--- src/rtl/fractal_sync_pkg.sv ---
// Shared types for the fractal-sync tree.
//   sd_e     : destination selector carried with responses
//              (bit 1 = left/south child, bit 0 = right/north child).
//   SD_NONE  : selector value with no destination; illegal on the
//              response path, such responses are dropped and counted.
//   sd_has_* : helpers decoding which children a selector targets.
package fractal_sync_pkg;

  typedef enum logic [1:0] {
    SD_RN   = 2'b01,
    SD_LS   = 2'b10,
    SD_BOTH = 2'b11
  } sd_e;

  localparam logic [1:0] SD_NONE = 2'b00;

  function automatic logic sd_has_ls(input logic [1:0] sd);
    return sd[1];
  endfunction

  function automatic logic sd_has_rn(input logic [1:0] sd);
    return sd[0];
  endfunction

endpackage

--- src/rtl/fractal_sync_rsp_fifo.sv ---
// Generic synchronous FIFO with registered storage and head output.
//   clk, rst     : clock, synchronous active-high reset (empties FIFO)
//   push, wdata  : write request and data (ignored while full)
//   pop          : remove head (ignored while empty)
//   rdata        : current head entry (valid while !empty)
//   full, empty  : occupancy status from registered state
// DEPTH must be a power of two >= 2 so pointers wrap naturally.
module fractal_sync_rsp_fifo #(
  parameter int unsigned WIDTH = 8,
  parameter int unsigned DEPTH = 2
) (
  input  logic             clk,
  input  logic             rst,
  input  logic             push,
  input  logic [WIDTH-1:0] wdata,
  input  logic             pop,
  output logic [WIDTH-1:0] rdata,
  output logic             full,
  output logic             empty
);

  localparam int unsigned PTR_W = $clog2(DEPTH);
  localparam int unsigned CNT_W = PTR_W + 1;

  logic [WIDTH-1:0] mem [DEPTH];
  logic [PTR_W-1:0] wr_ptr;
  logic [PTR_W-1:0] rd_ptr;
  logic [CNT_W-1:0] count;
  logic             do_push;
  logic             do_pop;

  assign full    = (count == CNT_W'(DEPTH));
  assign empty   = (count == '0);
  assign do_push = push && !full;
  assign do_pop  = pop && !empty;
  assign rdata   = mem[rd_ptr];

  always_ff @(posedge clk) begin
    if (rst) begin
      wr_ptr <= '0;
      rd_ptr <= '0;
      count  <= '0;
    end else begin
      if (do_push) begin
        mem[wr_ptr] <= wdata;
        wr_ptr      <= wr_ptr + 1'b1;
      end
      if (do_pop) begin
        rd_ptr <= rd_ptr + 1'b1;
      end
      case ({do_push, do_pop})
        2'b10:   count <= count + 1'b1;
        2'b01:   count <= count - 1'b1;
        default: count <= count;
      endcase
    end
  end

endmodule

--- src/rtl/fractal_sync_rsp_fork.sv ---
// Response fork of a fractal-sync tree node: buffers barrier-release
// responses from the parent and routes each to the left/south child,
// the right/north child, or both, according to its sd selector.
//   clk_i, rst_i              : clock, synchronous active-high reset
//   rsp_valid_i/rsp_ready_o   : parent-side handshake (ready = !full)
//   rsp_sd_i/level_i/id_i     : parent response payload
//   ls_valid_o/ls_ready_i     : left/south child handshake
//   ls_level_o/ls_id_o        : left/south payload (0 while not valid)
//   rn_valid_o/rn_ready_i     : right/north child handshake
//   rn_level_o/rn_id_o        : right/north payload (0 while not valid)
//   err_o                     : pulses in the cycle an illegal response drops
//   drop_cnt_o                : saturating count of dropped responses
module fractal_sync_rsp_fork
  import fractal_sync_pkg::*;
#(
  parameter int unsigned LVL_WIDTH  = 4,
  parameter int unsigned ID_WIDTH   = 8,
  parameter int unsigned FIFO_DEPTH = 2,
  parameter int unsigned CNT_WIDTH  = 8
) (
  input  logic                 clk_i,
  input  logic                 rst_i,
  input  logic                 rsp_valid_i,
  output logic                 rsp_ready_o,
  input  logic [1:0]           rsp_sd_i,
  input  logic [LVL_WIDTH-1:0] rsp_level_i,
  input  logic [ID_WIDTH-1:0]  rsp_id_i,
  output logic                 ls_valid_o,
  input  logic                 ls_ready_i,
  output logic [LVL_WIDTH-1:0] ls_level_o,
  output logic [ID_WIDTH-1:0]  ls_id_o,
  output logic                 rn_valid_o,
  input  logic                 rn_ready_i,
  output logic [LVL_WIDTH-1:0] rn_level_o,
  output logic [ID_WIDTH-1:0]  rn_id_o,
  output logic                 err_o,
  output logic [CNT_WIDTH-1:0] drop_cnt_o
);

  typedef struct packed {
    logic [1:0]           sd;
    logic [LVL_WIDTH-1:0] level;
    logic [ID_WIDTH-1:0]  id;
  } rsp_t;

  rsp_t                 in_rsp;
  rsp_t                 head;
  logic                 fifo_full;
  logic                 fifo_empty;
  logic                 head_valid;
  logic                 pend_ls;
  logic                 pend_rn;
  logic                 done_ls;
  logic                 done_rn;
  logic                 hs_ls;
  logic                 hs_rn;
  logic                 pop;
  logic                 drop;
  logic [CNT_WIDTH-1:0] drop_cnt;

  assign in_rsp = '{sd: rsp_sd_i, level: rsp_level_i, id: rsp_id_i};

  fractal_sync_rsp_fifo #(
    .WIDTH($bits(rsp_t)),
    .DEPTH(FIFO_DEPTH)
  ) u_fifo (
    .clk   (clk_i),
    .rst   (rst_i),
    .push  (rsp_valid_i),
    .wdata (in_rsp),
    .pop   (pop),
    .rdata (head),
    .full  (fifo_full),
    .empty (fifo_empty)
  );

  assign rsp_ready_o = !fifo_full;
  assign head_valid  = !fifo_empty;

  // Pending is tracked as "targeted and not yet completed" so that a
  // fresh head starts with pend = sd bits without an extra load cycle.
  assign pend_ls = sd_has_ls(head.sd) && !done_ls;
  assign pend_rn = sd_has_rn(head.sd) && !done_rn;

  assign ls_valid_o = head_valid && pend_ls;
  assign rn_valid_o = head_valid && pend_rn;
  assign ls_level_o = ls_valid_o ? head.level : '0;
  assign ls_id_o    = ls_valid_o ? head.id    : '0;
  assign rn_level_o = rn_valid_o ? head.level : '0;
  assign rn_id_o    = rn_valid_o ? head.id    : '0;

  assign hs_ls = ls_valid_o && ls_ready_i;
  assign hs_rn = rn_valid_o && rn_ready_i;

  // An SD_NONE head has nothing pending, so it pops immediately.
  assign pop  = head_valid && (!pend_ls || ls_ready_i) && (!pend_rn || rn_ready_i);
  assign drop = head_valid && (head.sd == SD_NONE);

  assign err_o      = drop;
  assign drop_cnt_o = drop_cnt;

  always_ff @(posedge clk_i) begin
    if (rst_i) begin
      done_ls  <= 1'b0;
      done_rn  <= 1'b0;
      drop_cnt <= '0;
    end else begin
      if (pop) begin
        done_ls <= 1'b0;
        done_rn <= 1'b0;
      end else begin
        if (hs_ls) done_ls <= 1'b1;
        if (hs_rn) done_rn <= 1'b1;
      end
      if (drop && (drop_cnt != '1)) begin
        drop_cnt <= drop_cnt + 1'b1;
      end
    end
  end

endmodule

--- config.mk ---
export PLATFORM = asap7
export DESIGN_NAME = fractal_sync_rsp_fork
export DESIGN_NICKNAME = d
export VERILOG_FILES = /design/src/rtl/fractal_sync_pkg.sv /design/src/rtl/fractal_sync_rsp_fifo.sv /design/src/rtl/fractal_sync_rsp_fork.sv
export SDC_FILE = /design/constraint.sdc
export NUM_CORES = 1
export LEC_CHECK = 0
export ABC_AREA = 1
export BUFFER_PORTS_ARGS = -buffer_cell BUFx3_ASAP7_75t_R
export CAP_MARGIN = 10
export CORE_MARGIN = 2
export CORE_UTILIZATION = 50
export CORNER = WC
export CTS_CLUSTER_DIAMETER = 5
export CTS_CLUSTER_SIZE = 16
export DETAILED_ROUTE_END_ITERATION = 8
export MAX_ROUTING_LAYER = M5
export PLACE_DENSITY_LB_ADDON = 0.3
export REMOVE_ABC_BUFFERS = 1
export SKIP_LAST_GASP = 1
export SYNTH_ARGS = -nofsm -noshare
export SYNTH_HDL_FRONTEND = slang
export SYNTH_SLANG_ARGS = --single-unit
--- constraint.sdc ---
# times in ps, capacitances in fF
create_clock -name clk_i -period 550 [get_ports clk_i]
set_clock_uncertainty 5 [all_clocks]
set_input_delay 27.5 -clock clk_i [delete_from_list [all_inputs] [get_ports clk_i]]
set_output_delay 27.5 -clock clk_i [all_outputs]
set_load 2 [all_outputs]
After elaboration in Yosys (flattened, before gate mapping)
Memories as Yosys holds them, arrays and structs flattened. A register that Yosys moved wholly into a read port is not among the register bits.
Cells that the tools add are included.
- flip-flop bits (word level): 14
- memory bits (writable): 28
- input port bits: 19
- output and inout bits: 36
- word-level logic and storage cells: 50
- memories kept: 1
- $add $sub $neg: 5
- equal/unequal tests: 4
- mux-type cells: 10
- reduce and logical (&&, ||, !) cells: 24
- memory list (name ; depth ; bits a word ; read ports ; clocked after Yosys merged registers in ; write ports ; RTL line ; RTL):
    u_fifo.mem ; 2 ; 14 ; 1 ; 1 ; 1 ; fractal_sync_rsp_fifo.sv:25 ; logic [WIDTH-1:0] mem [DEPTH];
- operator list (kind ; count):
    2-to-1 mux 8 bit ; 2
    logical AND 1 bit ; 12
    adder 8 x 1 -> 8 bit, second input constant ; 1
    2-to-1 mux 4 bit ; 2
    != test 8 bit, second input constant ; 1
    logical NOT 1 bit ; 6
    2-to-1 mux 1 bit ; 5
    == test 2 bit, second input constant ; 2
    logical NOT 2 bit ; 2
    case mux 2 bit (2 select lines) ; 1
    adder 1 bit, second input constant ; 2
    adder 2 x 1 -> 2 bit, second input constant ; 1
    == test 2 x 1 -> 1 bit, second input constant ; 1
    logical OR 1 bit ; 2
    nonzero test 2 bit ; 1
    OR reduction 2 bit ; 1
    subtractor 2 x 1 -> 2 bit, second input constant ; 1

Logic depth before layout (Yosys ltp)
Gate-level depths: netlist of run 1.
- depth after elaboration: 9
- depth in mapped cells: 10
- depth with buffers taken out: 9

Modules after synthesis
A second synthesis of run 1 with hierarchy kept.
- cells, all modules: 292
- area total of the unflattened synthesis: 35.823 sq um
- modules (own cells, without submodules) (module ; instances ; cells each ; area an instance (sq um) ; sequential area each (sq um)):
    fractal_sync_rsp_fifo ; 1 ; 188 ; 23.940 ; 9.623
    fractal_sync_rsp_fork ; 1 ; 104 ; 11.883 ; 2.916

Worst setup path after synthesis of run 1
OpenSTA, ideal clock, no wires.
- path kind: register to register
- start: reg with a tool-made name
- end: reg drop_cnt[6] (netlist: drop_cnt_o[6])
- library setup time: 28.4 ps
- arrival: 338.3 ps
- required time: 516.6 ps
- slack: 178.3 ps
- stages on the path, launching flop included: 11
- buffers on the path: 2
- period minus slack after synthesis: 371.7 ps
- cell sequence: DFFHQNx1 -> BUFx12f -> NOR2x2 -> INVx2 -> AND2x2 -> AND3x4 -> BUFx12f -> NAND2x2 -> NOR2x2 -> AND2x4 -> NOR2x2
- RTL lines (element ; RTL line ; RTL):
    end signal, assigned ; fractal_sync_rsp_fork.sv:116 ; drop_cnt <= drop_cnt + 1'b1;
    end, declared ; fractal_sync_rsp_fork.sv:59 ; logic [CNT_WIDTH-1:0] drop_cnt;

==> impl_metrics.tcl, run 1 <==
set metrics [dict create \
    root_buffer "BUFx2" \
    globalplace.congestion 0.571 \
    critPathMaxFanout 13 \
    io_pins 55 \
    syn_avg_cell_area_um2 0.132 \
    status "finished, final reports clean" \
    layout_common_cells "54 x BUFx3, 44 x NOR2x1, 43 x DFFHQNx1" \
    clock_latency_ps 80 \
    crit_type "reg -> out" \
    end_kind "output pin" \
    synthDistinctLibCells 27 \
    diodes 0 \
    syn2layout_area_growth_pct 22.6 \
    rsz0062_at_grt "false" \
    cts_buffers 5 \
    power_leakage_nw 556 \
    yosys-top-cells-area "DFFHQNx1 36%, NOR2x1 11%, OA21x2 5.3%" \
    syn-instance-count 264 \
    period_minus_slack_ps 517 \
    drv_cap 0 \
    layout.cells.non_filler 408 \
    clock_sinks 43 \
    layout_commonest_cell "BUFx3" \
    final_antenna_net_count 0 \
    grt_pass1_wl_mm 1.05 \
    worstMarginPinSlew_ps 205 \
    hold_viol 0 \
    period_share_pct 94.0 \
    relSlewSlack_pct 35.8 \
    io_buffers 54 \
    viasPerCell 5.59 \
    wirelength_um 619 \
    dp_cells 367 \
    final.setup.tns_ps 0 \
    total_power_w 0.000389 \
    die_w_um 12.3 \
    die_area_um2 152 \
    synth_top_cell_area_share_pct 36.0 \
    whs_ps 11.1 \
    first_pass_iters 2 \
    hold_class "in -> reg" \
    die_y_um 12.3 \
    drive_above_1_share_pct 50.9 \
    grt_overflow 0 \
    clockBufferDepth 2 \
    rows 30 \
    grtUsageTotal_pct 6.83 \
    fill_cells 359 \
    grt_pass1_vias 2278 \
    h-tree-depth 2 \
    clk_pin_slew_ps 58 \
    ir_drop_mv 2.08 \
    drcViolationCount 0 \
    dp_hpwl_um 470 \
    num_vias 2281 \
    start_kind "register" \
    powerDensity_nw_per_um2 9110 \
    yosys.area.top_type "DFFHQNx1" \
    ys_seq_area_share_pct 36.0 \
    synth-seq-cells 43 \
    finalSetupViolCount 0 \
    drtIter0Drc 55 \
    dpl_cell_area_um2 39.5 \
    crit_required_ps 518 \
    netlist_area_um2 34.8 \
    grt_max_degree 30 \
    core-area_um2 66.9 \
    fin_area_um2 42.7 \
    cts_tree "built" \
    yosys_warnings 1 \
    finalNetCount 367 \
    cts_resized 0 \
    routedWlPerCell_um 1.52 \
    initial_core_util_pct 52.0 \
    drv_slew 0 \
    arrival_ps 485 \
    max_freq_mhz 1930 \
]
==> kinds of logic (layout without fill, tap and decap cells) <==
family,Yosys count,after routing,synth area share (%)
flops,43,43,36.0
compound gates,70,70,20.6
buf+inv,40,124,9.54
simple gates,106,106,31.6
xor+xnor,5,5,2.30
==> Yosys cell counts <==
master and n:
NOR2x1 44, DFFHQNx1 43, AO21x1 20, NAND2x1 18
OA21x2 18, AND2x2 16, INVx1 16, AOI21x1 11
OAI21x1 11, AO21x2 10, NOR2x2 10, INVx2 8
NAND2x2 7, NAND3x1 6, BUFx12f 4, XOR2x2 4
BUFx3 3, AND3x1 2, AND3x4 2, BUFx2 2
INVx3 2, INVx4 2, AND2x4 1, BUFx4f 1
BUFx5 1, BUFx6f 1, XNOR2x2 1
==> timing repair <==
| item | 4_1_cts | 5_1_grt |
|---|---|---|
| setup buffers | 0 | 0 |
| endpoints found under the hold margin | 39 | 0 |
| hold buffers | 34 | 0 |
==> metrics by stage <==
step	utilization [%]	worst slack, ps
2_1_floorplan	-	92.2
4_1_cts	63.8	26.7
3_3_place_gp	59.1	133
3_5_place_dp	59.1	127
5_1_grt	63.8	3.47
6_report	63.8	32.9
==> layer usage <==
metal | wire length (µm) | track usage [%] | vias to the layer above
M4 | 53 | 2.63 | 31
M7 | 0 | - | -
M6 | 0 | - | 0
M1 | - | - | 998
M3 | 275 | 9.86 | 84
M5 | 36 | 2.16 | 0
M2 | 253 | 11.1 | 1168
==> critical path, cell delays in order (launching register included) <==
cell and delay, ps:
DFFHQNx1 136, INVx4 50, NOR2x2 29, OAI21x1 36, NOR2x2 28, INVx2 53, NOR2x1 31, BUFx3 36
==> registers in the layout (all words and copies together), names as in the netlist, named ones only <==
name	flops
u_fifo.mem	28
done_rn	1
u_fifo.wr_ptr	1
u_fifo.count	2
drop_cnt_o	8
done_ls	1
u_fifo.rd_ptr	1
==> path summary, 6_finish.rpt <==
check                                        from                 to  slack (ps)  depth (start not counted)
worst min-delay path                  rsp_valid_i      u_fifo.wr_ptr          11                          4
worst max register to register           register      drop_cnt_o[6]         128                          8
worst max-delay path                     register         rn_id_o[3]          33                          7
worst min register to register  u_fifo.mem[1][10]  u_fifo.mem[1][10]          92                          2
==> where the power goes <==
| part | internal [W] | switching (W) | total [W] |
|---|---|---|---|
| sequential | 0.000125 | 0.0000236 | 0.000149 |
| combinational | 0.000102 | 0.000101 | 0.000203 |
| clock | 0.0000158 | 0.0000220 | 0.0000378 |
==> cell type report <==
type                            count  area, µm²  area share, %
Multi-Input combinational cell    181       19.0           44.4
Sequential cell                    43       12.5           29.4
Clock buffer                        7      0.685           1.60
Timing Repair Buffer               89       7.28           17.0
Tap cell                           60       1.75           4.10
Inverter                           28       1.49           3.48
No activity file was read; power rests on OpenSTA's default activity.
==> inputs of run 2 (changes only) <==
- MAX_ROUTING_LAYER: M5 -> default
==> run 2 against run 1 <==
  * Clock power shrank 22%
  * Maximum frequency rose by 0.60%
  * Cell area down 0.58%
  * Sequential power is essentially flat
  * Final cell count down 0.25%
  * First-iteration DRC count grew 20%
  * Worst hold slack better by 3.4 ps
  * Register-to-register slack hardly changed
  * Clock-buffer cell count decreased by 1
  * Global-route usage is 1.6 points lower
  * Critical path depth unchanged
  * Largest cell class unchanged
==> impl_metrics.tcl, run 2 (synthesis gave the netlist of run 1 again) <==
set metrics [dict create \
    hold_viol 0 \
    cp_cell_sequence "INVx4 -> NOR2x2 -> OAI21x1 -> NOR2x2 -> INVx2 -> NOR2x1 -> BUFx3" \
    power_leakage_nw 551 \
    postCtsSetupBuffers 0 \
    initial_core_util_pct 52.0 \
    grt_pass1_vias 2307 \
    num_vias 2346 \
    arrival_ps 482 \
    fill_cells 365 \
    syn2layout_area_growth_pct 21.9 \
    clock_latency_ps 79 \
    routedWlPerCell_um 1.53 \
    finalNetCount 367 \
    final.setup.tns_ps 0 \
    clock_sinks 43 \
    io_pins 55 \
    crit_required_ps 518 \
    die_area_um2 152 \
    relSlewSlack_pct 36.6 \
    dp_hpwl_um 470 \
    status "finished, final reports clean" \
    globalplace.congestion 0.528 \
    final_antenna_net_count 0 \
    layout_common_cells "54 x BUFx3, 44 x NOR2x1, 43 x DFFHQNx1" \
    grt_pass1_wl_mm 1.06 \
    rows 30 \
    root_buffer "BUFx2" \
    cts_resized 0 \
    crit_type "reg -> out" \
    ir_drop_mv 2.27 \
    cpPeakStageDelay_ps 135 \
    grtUsageTotal_pct 5.21 \
    powerDensity_nw_per_um2 8980 \
    grt_max_degree 30 \
    drive_above_1_share_pct 50.7 \
    rsz0062_at_grt "false" \
    grt_overflow 0 \
    clockBufferDepth 2 \
    wirelength_um 621 \
    viasPerCell 5.76 \
    drv_cap 0 \
    critPathMaxFanout 13 \
    h-tree-depth 2 \
    die_y_um 12.3 \
    crit_path_top_delay_cell "DFFHQNx1" \
    rrSetupSlack_ps 127 \
    drv_slew 0 \
    regMostFlops "u_fifo.mem" \
    cts_hold_buf 33 \
    crit-reg2reg-capture "u_fifo.rd_ptr" \
    start_kind "register" \
    hp-start "ls_ready_i" \
    hold_class "in -> reg" \
    largest_register_ffs 28 \
    hold_depth 4 \
    layout_commonest_cell "BUFx3" \
    layout.cells.non_filler 407 \
    crit_top_cell "NOR2x2" \
    hold_path_end "done_ls" \
    r2r_cells 8 \
    drtIter0Drc 66 \
    core-area_um2 66.9 \
    die_w_um 12.3 \
    crit_family "buffers and inverters" \
    first_pass_iters 3 \
    finalSetupViolCount 0 \
    period_minus_slack_ps 514 \
    max_freq_mhz 1950 \
    clk_pin_slew_ps 55 \
    utilization_pct 63.4 \
    cts_tree "built" \
    worstMarginPinSlew_ps 203 \
    io_buffers 54 \
    cts_buffers 5 \
    dp_cells 367 \
    diodes 0 \
    drcViolationCount 0 \
    end_kind "output pin" \
    cp_num_buf_inv 3 \
    period_share_pct 93.5 \
]
run 2: layer usage:
layer / track usage [%] / wire, µm
M3: 9.84 / 287
M7: 0 / 0
M6: 0 / 0
M4: 2.24 / 49
M2: 11.7 / 259
M5: 1.62 / 25
run 2: worst register-to-register path: cells and delay by family (launching register included):
kind	cells	stage delay (ps)
flops	1	135
compound gates	4	129
buf+inv	2	83
simple gates	2	55
run 2: where the power goes:
part	internal, W	leakage [nW]	switching (W)
Combinational	0.000102	418	0.000101
Clock	0.00000870	5.66	0.0000208
Sequential	0.000125	127	0.0000237
Total	0.000235	551	0.000145
run 2: how the worst max path moves through the flow:
stage          cells after the start       endpoint      from  slack, ps
6_report                           7     rn_id_o[3]  register         36
5_1_grt                            7     rn_id_o[3]  register          9
4_1_cts                            7     rn_id_o[3]  register         29
3_5_place_dp                       7     rn_id_o[3]  register        125
3_3_place_gp                       8       register  register        133
2_1_floorplan                      8  drop_cnt_o[6]  register         92
run 2: per-stage QoR:
step | total power [W] | area, µm² | setup WS, ps | hold slack (ps)
final | 0.000381 | 42.5 | 36.0 | 14.6
after global routing | 0.000398 | 42.5 | 8.94 | 7.39
after CTS | 0.000384 | 42.4 | 29.1 | 0.322
after detailed placement | 0.000354 | 39.5 | 125 | 60.5
after global placement | 0.000352 | 39.5 | 133 | 59.5
after floorplan | 0.000311 | 33.0 | 92.2 | 13.8
run 2: area by class of cell:
type                            instances  area (µm²)  area share [%]
Inverter                               28        1.49            3.50
Multi-Input combinational cell        181        19.0            44.7
Sequential cell                        43        12.5            29.5
Timing Repair Buffer                   89        7.28            17.1
Tap cell                               60        1.75            4.12
Clock buffer                            6       0.437            1.03
==> inputs of run 3 (changes only) <==
- ABC_AREA: 1 -> default
==> run 3 against run 2 <==
  * Combinational power down 29%
  * Maximum frequency shrank 0.57%
  * Register-to-register slack got worse by 3 ps
  * Routed wire length shrank 4.7%
  * Worst hold slack worse by 3.5 ps
  * Sequential power shrank 15%
  * Final cell count is 2.9% lower
  * Worst setup slack worse by 2.9 ps
  * Critical path type unchanged
  * Largest power group unchanged
  * Highest routed layer unchanged
==> impl_metrics.tcl, run 3 <==
set metrics [dict create \
    wirelength_um 592 \
    r2r_cells 6 \
    synth_common_cells "54 x NOR2x1, 43 x AO21x1, 43 x DFFHQNx1" \
    synth_top_cell_area_share_pct 40.8 \
    crit-reg2reg-capture "u_fifo.mem[1][11]" \
    cts_tree "built" \
    max_freq_mhz 1930 \
    drcViolationCount 0 \
    status "finished, final reports clean" \
    synthDistinctLibCells 28 \
    io_buffers 54 \
    crit_path_top_delay_cell "DFFHQNx2" \
    netlist_area_um2 30.8 \
    cts_buffers 5 \
    layout_commonest_cell "BUFx3" \
    grt_max_degree 29 \
    relSlewSlack_pct 58.1 \
    drtIter0Drc 40 \
    clk_pin_slew_ps 53 \
    die_w_um 11.8 \
    period_minus_slack_ps 517 \
    arrival_ps 484 \
    crit_required_ps 518 \
    hold_viol 0 \
    diodes 0 \
    globalplace.congestion 0.541 \
    final_antenna_net_count 0 \
    synth_most_common_cell "NOR2x1" \
    hold_class "in -> reg" \
    cpPeakStageDelay_ps 126 \
    yosys_warnings 1 \
    finalNetCount 357 \
    power_leakage_nw 530 \
    synth-seq-cells 43 \
    routedWlPerCell_um 1.50 \
    rrSetupSlack_ps 124 \
    fill_cells 320 \
    ys_seq_area_share_pct 40.8 \
    grt_pass1_wl_um 988 \
    syn_avg_cell_area_um2 0.125 \
    drive_above_1_share_pct 44.5 \
    grt_overflow 0 \
    critPathMaxFanout 14 \
    hold_depth 4 \
    ys.flop_type "DFFHQNx1" \
    period_share_pct 94.0 \
    end_kind "output pin" \
    drv_cap 0 \
    yosys.area.top_type "DFFHQNx1" \
    clock_latency_ps 80 \
    fin_area_um2 39.8 \
    clockBufferDepth 2 \
    ir_drop_mv 2.20 \
    layout_common_cells "56 x BUFx3, 54 x NOR2x1, 48 x BUFx2" \
    syn2layout_area_growth_pct 29.5 \
    crit_type "reg -> out" \
    m4_wirelength_um 50 \
    syn-instance-count 247 \
    first_pass_iters 3 \
    clock_sinks 43 \
    grt_pass1_vias 2143 \
    dp_hpwl_um 447 \
    h-tree-depth 2 \
    final.setup.tns_ps 0 \
    grtUsageTotal_pct 5.36 \
    crit_top_cell "NAND2x1" \
    finalSetupViolCount 0 \
    root_buffer "BUFx2" \
    total_power_w 0.000309 \
    rsz0062_at_grt "false" \
    m3_length_um 270 \
    initial_core_util_pct 52.3 \
    async_flop_share_pct 0 \
    regMostFlops "u_fifo.mem" \
    crit_end "ls_level_o[3]" \
    dpl_cell_area_um2 36.4 \
    core-area_um2 58.8 \
    die_area_um2 140 \
    die_y_um 11.8 \
    powerDensity_nw_per_um2 7760 \
    start_kind "register" \
    worstMarginPinSlew_ps 134 \
    yosys-top-cells-area "DFFHQNx1 41%, NOR2x1 15%, AO21x1 12%" \
    largest_register_ffs 28 \
    viasPerCell 5.79 \
    drv_slew 0 \
    rows 28 \
    reg2reg_from "u_fifo.count[0]" \
    io_pins 55 \
    wl_m2_um 239 \
    utilization_pct 67.8 \
    num_vias 2286 \
    cp_cell_sequence "NAND2x1 -> OA211x2 -> NAND2x1 -> BUFx2 -> NOR2x1 -> BUFx3" \
]
run 3: cell type report:
type	instances	area, µm²	share of cell area, %
clock buffers	8	0.714	1.79
inverters	20	0.875	2.20
multi-input cells	171	16.2	40.6
flip-flops and latches	43	12.6	31.5
well taps	56	1.63	4.10
repair buffers	97	7.89	19.8
run 3: what timing repair did:
action                                  in CTS  in global routing
endpoints found under the hold margin       35                  0
setup buffers                                0                  3
gates cloned                                 0                  0
resized for setup                            1                  0
hold buffers                                34                  0
endpoints found under the setup margin      24                  3
run 3: worst min-delay path by stage:
stage                     slack [ps]   from       endpoint
after floorplan                   17  rst_i  drop_cnt_o[7]
after global placement            45  rst_i  drop_cnt_o[7]
after detailed placement          45  rst_i  drop_cnt_o[7]
after CTS                          9  rst_i  u_fifo.rd_ptr
after global routing               9  rst_i  u_fifo.rd_ptr
final                             11  rst_i  u_fifo.rd_ptr
run 3: logic make-up after synthesis:
family | count (synthesis) | share of synthesized area, %
AOI/OAI and AO/OA | 58 | 17.9
xor gates and xnor gates | 7 | 3.65
buffers and inverters | 33 | 6.64
DFF | 43 | 40.8
and+or+nand+nor | 106 | 31.0
run 3: report_power, final:
| part | total (W) | internal, W | switching (W) |
|---|---|---|---|
| logic | 0.000145 | 0.0000778 | 0.0000666 |
| clock network | 0.0000376 | 0.0000160 | 0.0000216 |
| registers | 0.000127 | 0.000110 | 0.0000165 |
run 3: critical path, delay by kind of cell (launching register included):
family,cells,cell delay (ps)
compound gates,1,69
buf+inv,2,116
flops,1,126
simple gates,3,93
run 3: per-stage QoR:
stage	cells	worst slack (ps)	hold WS, ps
finish	395	33.0	11.1
global route	395	7.01	8.86
CTS	392	22.3	9.41
detailed placement	350	89.0	45.0
global placement	350	99.3	44.9
floorplan	234	84.5	17.4
run 3: per-layer routing:
| layer | global-route usage [%] | vias up | share of wire [%] |
|---|---|---|---|
| M7 | 0 | - | 0 |
| M6 | 0 | 0 | 0 |
| M5 | 1.60 | 0 | 5.2 |
| M4 | 2.34 | 35 | 8.4 |
| M3 | 10.6 | 95 | 46 |
| M2 | 11.5 | 1172 | 40 |
| M1 | - | 984 | - |
